**src/rtl/pulse_stretcher.sv**
```systemverilog
// Stretches single-cycle event pulses into programmable-length output levels.
// Events arriving while a pulse is active are queued and replayed after a low gap, or retrigger the pulse.
module pulse_stretcher #(
    parameter int CNT_W      = 8,
    parameter int GAP_CYCLES = 1,
    parameter int PEND_W     = 4,
    parameter int RETRIGGER  = 0
) (
    input  logic              clk,
    input  logic              rst_n,
    input  logic              pulse_in,
    input  logic [CNT_W-1:0]  len,
    output logic              level_out,
    output logic              busy,
    output logic [PEND_W-1:0] pending,
    output logic              overflow
);

    localparam logic [1:0] IDLE = 2'd0;
    localparam logic [1:0] HIGH = 2'd1;
    localparam logic [1:0] GAP  = 2'd2;

    localparam logic [CNT_W-1:0]  GAP_LOAD = CNT_W'(GAP_CYCLES - 1);
    localparam logic [PEND_W-1:0] PEND_MAX = '1;

    logic [1:0]        state, state_nx;
    logic [CNT_W-1:0]  cnt, cnt_nx;
    logic [CNT_W-1:0]  gcnt, gcnt_nx;
    logic [CNT_W-1:0]  leff_m1;
    logic [PEND_W-1:0] pend_nx;
    logic              ovf_nx;
    logic              enq, deq;

    // A zero length still produces a one-cycle pulse, so the load value is Leff-1 with len==0 mapped to 0.
    assign leff_m1 = (len == '0) ? '0 : len - CNT_W'(1);

    // NOTE: every variable gets a default before the case so no path leaves it unassigned (no latches).
    always_comb begin
        state_nx = state;
        cnt_nx   = cnt;
        gcnt_nx  = gcnt;
        enq      = 1'b0;
        deq      = 1'b0;
        case (state)
            IDLE: begin
                if (pulse_in) begin
                    state_nx = HIGH;
                    cnt_nx   = leff_m1;
                end
            end
            HIGH: begin
                if (pulse_in && (RETRIGGER != 0)) begin
                    cnt_nx = leff_m1;
                end else begin
                    enq = pulse_in;
                    if (cnt == '0) begin
                        state_nx = GAP;
                        gcnt_nx  = GAP_LOAD;
                    end else begin
                        cnt_nx = cnt - CNT_W'(1);
                    end
                end
            end
            GAP: begin
                enq = pulse_in;
                if (gcnt == '0) begin
                    // An event on the last gap cycle is enqueued and consumed on the same edge.
                    if ((pending != '0) || pulse_in) begin
                        state_nx = HIGH;
                        cnt_nx   = leff_m1;
                        deq      = 1'b1;
                    end else begin
                        state_nx = IDLE;
                    end
                end else begin
                    gcnt_nx = gcnt - CNT_W'(1);
                end
            end
            default: state_nx = IDLE;
        endcase
    end

    always_comb begin
        pend_nx = pending;
        ovf_nx  = 1'b0;
        if (enq && !deq) begin
            if (pending == PEND_MAX) ovf_nx  = 1'b1;
            else                     pend_nx = pending + PEND_W'(1);
        end else if (deq && !enq) begin
            pend_nx = pending - PEND_W'(1);
        end
    end

    // NOTE: state uses non-blocking assignments so every register samples pre-edge values.
    always_ff @(posedge clk or negedge rst_n) begin
        if (!rst_n) begin
            state     <= IDLE;
            cnt       <= '0;
            gcnt      <= '0;
            pending   <= '0;
            overflow  <= 1'b0;
            level_out <= 1'b0;
        end else begin
            state     <= state_nx;
            cnt       <= cnt_nx;
            gcnt      <= gcnt_nx;
            pending   <= pend_nx;
            overflow  <= ovf_nx;
            level_out <= (state_nx == HIGH);
        end
    end

    assign busy = (state != IDLE);

endmodule

```
**config.mk**
```make
export PLATFORM = asap7
export DESIGN_NAME = pulse_stretcher
export DESIGN_NICKNAME = d
export VERILOG_FILES = /design/src/rtl/pulse_stretcher.sv
export SDC_FILE = /design/constraint.sdc
export NUM_CORES = 1
export LEC_CHECK = 0
export ABC_AREA = 1
export BUFFER_PORTS_ARGS = -buffer_cell BUFx2_ASAP7_75t_R
export CAP_MARGIN = 0
export CORE_ASPECT_RATIO = 1.1
export CORE_MARGIN = 1
export CORE_UTILIZATION = 45
export CORNER = BC
export DETAILED_ROUTE_END_ITERATION = 12
export PLACE_DENSITY_LB_ADDON = 0.25
export SETUP_SLACK_MARGIN = 50.0
export SYNTH_ARGS = -nofsm -noshare
export SYNTH_HDL_FRONTEND = slang
export SYNTH_SLANG_ARGS = --single-unit
```
**constraint.sdc**
```tcl
# times in ps, capacitances in fF
create_clock -name clk -period 405 [get_ports clk]
set_input_delay 60.75 -clock clk [delete_from_list [all_inputs] [get_ports clk]]
set_output_delay 60.75 -clock clk [all_outputs]
set_load 2 [all_outputs]
```
======== Word level (Yosys, flattened, before mapping) ========
Index checks and enable logic that the tools add are counted.
word-level totals
  flip-flop bits (word level) ............. 24
  latch bits .............................. 0
  bits in writable memories ............... 0
  memory bits (read-only) ................. 0
  bits of input ports ..................... 11
  memories kept ........................... 0
cells by class
  $add $sub $neg .......................... 5
  multiply operators ...................... 0
  divide/modulo/power cells ............... 0
  magnitude comparators ................... 0
  equal/unequal tests ..................... 11
  shifts and indexed selects .............. 0
  muxes and demuxes ....................... 23
  bitwise operators ....................... 0
  reduce and logical (&&, ||, !) cells .... 18
operators by type and width
  operator                                             number
  two-way mux 8 bit                                    7
  logical NOT 8 bit                                    3
  one-hot mux 8 bit (3 select lines)                   1
  subtractor 8 x 1 -> 8 bit, second input constant     3
  one-hot mux 8 bit (2 select lines)                   1
  inequality test 2 bit, second input constant         7
  two-way mux 4 bit                                    3
  two-way mux 1 bit                                    7
  two-way mux 2 bit                                    3
  one-hot mux 2 bit (3 select lines)                   1
  nonzero test 2 bit                                   3
  AND reduction 5 bit                                  1
  adder 4 x 1 -> 4 bit, second input constant          1
  equality test 2 x 1 -> 1 bit, second input constant  2
  equality test 4 bit, second input constant           1
  nonzero test 4 bit                                   1
  subtractor 4 x 1 -> 4 bit, second input constant     1
  AND reduction 3 bit                                  1
  nonzero test 3 bit                                   1
  equality test 2 bit, second input constant           1
  logical AND 1 bit                                    2
  logical NOT 1 bit                                    2
  logical NOT 2 bit                                    1
  AND reduction 2 bit                                  1
  other kinds (2)                                      2

======== Longest topological paths before layout ========
  word-level depth ........................ 9
  depth in mapped cells ................... 10

======== Worst setup path before layout ========
Ideal clock, no wire load.
  kind .................................... register to register
  start ................................... register state[0]
  end ..................................... register pending[2]
  setup time .............................. 15.0 ps
  arrival time ............................ 219.8 ps
  required time ........................... 390.0 ps
  slack ................................... 170.2 ps
  cell stages (with the launch flop) ...... 9
  cells stage by stage .................... DFFASRHQNx1 -> INVx6 -> NOR2x2 -> OAI21x1 -> OAI21x1 -> FAx1 -> XOR2x2 -> OAI21x1 -> NAND2x2
between the ends
  word-level cells in the longest chain between the ends .. 7
ends and longest elaborated chain
  what                                                                        RTL line  text
  start: declaration                                                          26        logic [1:0] state, state_nx;
  start signal: assignment                                                    104       state <= state_nx;
  equality test 2 bit / equality test 2 x 1 -> 1 bit (equally long branches)  44        case (state)
  OR reduction 2 bit (no source line)                                         n/a
  two-way mux 1 bit                                                           44
  logical NOT 1 bit                                                           89        end else if (deq && !enq) begin
  logical AND 1 bit                                                           89
  nonzero test 2 bit (no source line)                                         n/a
  AND reduction 2 bit (no source line)                                        n/a
  end signal: assignment                                                      107       pending <= pend_nx;
  end: declaration                                                            15        output logic [PEND_W-1:0] pending,
Several ways; a longest one is shown, not always the timed one.
A chain may end at the register's enable or synchronous reset.

======== Final worst setup path ========
  start ................................... register state[1]
  end ..................................... register pending[2]
The elaborated chain is that of the path after synthesis.

==> impl_metrics.json <==
{
  "status": "finished clean",
  "clk_latency_ps": 36,
  "synth_cells": 211,
  "crit_end": "pending[2]$_DFFE_PN0P_",
  "cts_inserted_buffers": 3,
  "clockRootBuffer": "BUFx2",
  "cts.sinks": 23,
  "fill_cells": 348,
  "ys_ff_latch": 23,
  "r2r_end": "pending[2]$_DFFE_PN0P_",
  "start_util_pct": 47.2,
  "antenna_cells": 0,
  "finClkSkew_ps": 3.40,
  "core_area_um2": 57.9,
  "power_density_nw_per_um2": 17300,
  "cts_htree_levels": 1,
  "ys_seq_area_share_pct": 31.9,
  "worstPathMaxFanout": 11,
  "netlist-cell-type-count": 26,
  "hpwlAfterDp_um": 342,
  "drive_above_1_share_pct": 24.6,
  "whs_ps": 31.3,
  "hold_viol": 0,
  "grt_pass1_wl_um": 733,
  "gr-total-overflow": 0,
  "path_class": "flop to flop",
  "place_congestion": 0.514,
  "synth_area_per_cell_um2": 0.129,
  "startpoint_type": "flop",
  "leakagePower_nw": 16.0,
  "via_count": 1764,
  "max-clock-path-buffers": 2,
  "cts_setup_buffers": 0,
  "nets": 261,
  "drt-pass1-iter-count": 2,
  "finalSetupViolCount": 0,
  "drc": 0,
  "wirelength_um": 429,
  "tns_ps": 0,
  "grt_max_degree": 26,
  "yosys_warnings": 1,
  "area.growth.synth_to_final_pct": 13.1,
  "worstSetupEndpointType": "flop",
  "hold_path_class": "primary input to async pin",
  "drt_iter0_drc": 48,
  "avgViaCountPerCell": 5.76,
  "cts_resized": 0,
  "maxCapViolations": 0,
  "grt_pass1_vias": 1698,
  "ant_nets": 0,
  "crit-reg2reg-launch": "state[1]$_DFF_PN0_",
  "reg2reg_slack_ps": 134,
  "startpoint": "state[1]$_DFF_PN0_",
  "cts_tree": "done",
  "routedWlPerCell_um": 1.40,
  "worstMarginPinSlew_ps": 168,
  "dieWidth_um": 9.43,
  "rows": 29,
  "track_usage_pct": 5.99,
  "min_period_ps": 271,
  "rsz0062_at_grt": "no",
  "clk_pin_slew_ps": 29,
  "period_share_pct": 67.0,
  "timing.fmax_mhz": 3680,
  "crit_arrival_ps": 297,
  "ir_drop_v": 0.00314,
  "slew_headroom_pct": 47.6,
  "cp_data_required_time_ps": 430,
  "reg2reg_depth": 8,
  "drv_slew": 0,
  "synth.cell_area_um2": 27.3,
  "io_buffers": 17,
  "die_area_um2": 95.9,
  "die_h_um": 10.2,
  "ios": 18,
  "final_util_pct": 53.3,
  "ctsHoldBuffers": 0
}
[Yosys cell counts]
cell type	count	share of area, %
BUFx2	2	0.53
INVx1	30	4.8
AOI21x1	18	7.7
NOR2x1	23	7.4
XOR2x1	1	0.64
XOR2x2	4	2.3
BUFx6f	2	1.1
NOR2x2	4	2.1
NAND3x1	11	6.5
INVx6	1	0.43
OAI21x1	22	9.4
XNOR2x2	1	0.59
TIEHIx1	1	0.16
OR2x2	2	0.64
BUFx3	2	0.64
OA21x2	12	4.5
NOR3x1	4	2.3
FAx1	1	0.75
AND4x1	1	0.37
DFFASRHQNx1	23	32
NAND2x2	4	2.1
AND3x1	4	1.3
AND2x2	9	2.9
AO21x1	13	4.2
NAND2x1	13	4.2
INVx2	3	0.64
[power breakdown]
group          internal, mW  total (mW)  switching (mW)  leakage, nW
clock network        0.0133      0.0392          0.0259        0.174
registers             0.113       0.146          0.0335         2.53
logic                 0.142       0.348           0.206         13.3
total                 0.268       0.533           0.265         16.0
[how the worst min path moves through the flow]
stage                     depth (start not counted)                     end  slack [ps]               start
after CTS                                         1  pending[0]$_DFFE_PN0P_          32               rst_n
after detailed placement                          1      cnt[7]$_DFFE_PN0P_          38  cnt[7]$_DFFE_PN0P_
after global routing                              1  pending[0]$_DFFE_PN0P_          31               rst_n
final                                             1  pending[0]$_DFFE_PN0P_          31               rst_n
after global placement                            1      cnt[7]$_DFFE_PN0P_          38  cnt[7]$_DFFE_PN0P_
after floorplan                                   1      cnt[7]$_DFFE_PN0P_          36  cnt[7]$_DFFE_PN0P_
[routing by layer]
metal	wire length, um	vias to the layer above	part of all wire (%)	track usage (%)
M1	-	724	-	-
M4	30	11	7.0	1.29
M5	13	0	3.0	2.15
M6	0	0	0	0
M3	215	66	50	12.2
M2	171	963	40	13.4
M7	0	-	0	0
[cells in the final DEF, fill, tap and decap left out, drive strengths merged, types with 2 or more instances in the layout]
cell,synthesis,routed
NOR3,4,4
OR2,2,2
AND3,4,4
OA21,12,12
NAND2,17,17
XOR2,5,5
TIEHI,1,23
OAI21,22,22
DFFASRHQN,23,23
AO21,13,13
AOI21,18,18
INV,34,34
NAND3,11,11
AND2,9,9
NOR2,27,27
BUF,6,21
[per-stage QoR]
stage / std cells / total power, mW / area, um2 / setup WS (ps)
after floorplan: 233 / 0.465 / 28.3 / 170
final: 306 / 0.533 / 30.9 / 134
after global placement: 302 / 0.496 / 30.6 / 140
after CTS: 306 / 0.537 / 30.9 / 133
after detailed placement: 302 / 0.499 / 30.6 / 135
after global routing: 306 / 0.556 / 30.9 / 125
[sequential cells by signal, summed over array words and instances (netlist names)]
signal and flops:
overflow 1, pending 4, cnt 8, state 2, gcnt 8
[area by class of cell]
class	count	area (um2)	area share (%)
Tap cell	58	1.69	5.47
Timing Repair Buffer	17	1.24	4.01
Tie cell	23	1.01	3.26
Inverter	34	1.60	5.19
Sequential cell	23	8.72	28.2
Multi-Input combinational cell	147	16.3	52.9
Clock buffer	4	0.292	0.944
[critical path: stages, from the launching register on]
cell	delay (ps)
DFFASRHQNx1	60
INVx1	18
NOR2x1	39
OA21x2	31
OAI21x1	23
FAx1	33
XOR2x2	33
OAI21x1	10
NAND2x2	10
[cell families (layout without fill, tap and decap cells)]
| family | after synthesis | after routing | synth area share (%) |
|---|---|---|---|
| simple gates | 75 | 75 | 29.8 |
| fa+ha+maj | 1 | 1 | 0.747 |
| other cells | 1 | 23 | 0.160 |
| flops | 23 | 23 | 31.9 |
| xor+xnor | 6 | 6 | 3.58 |
| compound gates | 65 | 65 | 25.7 |
| buf+inv | 40 | 55 | 8.11 |
No activity file was read; power rests on OpenSTA's default activity.
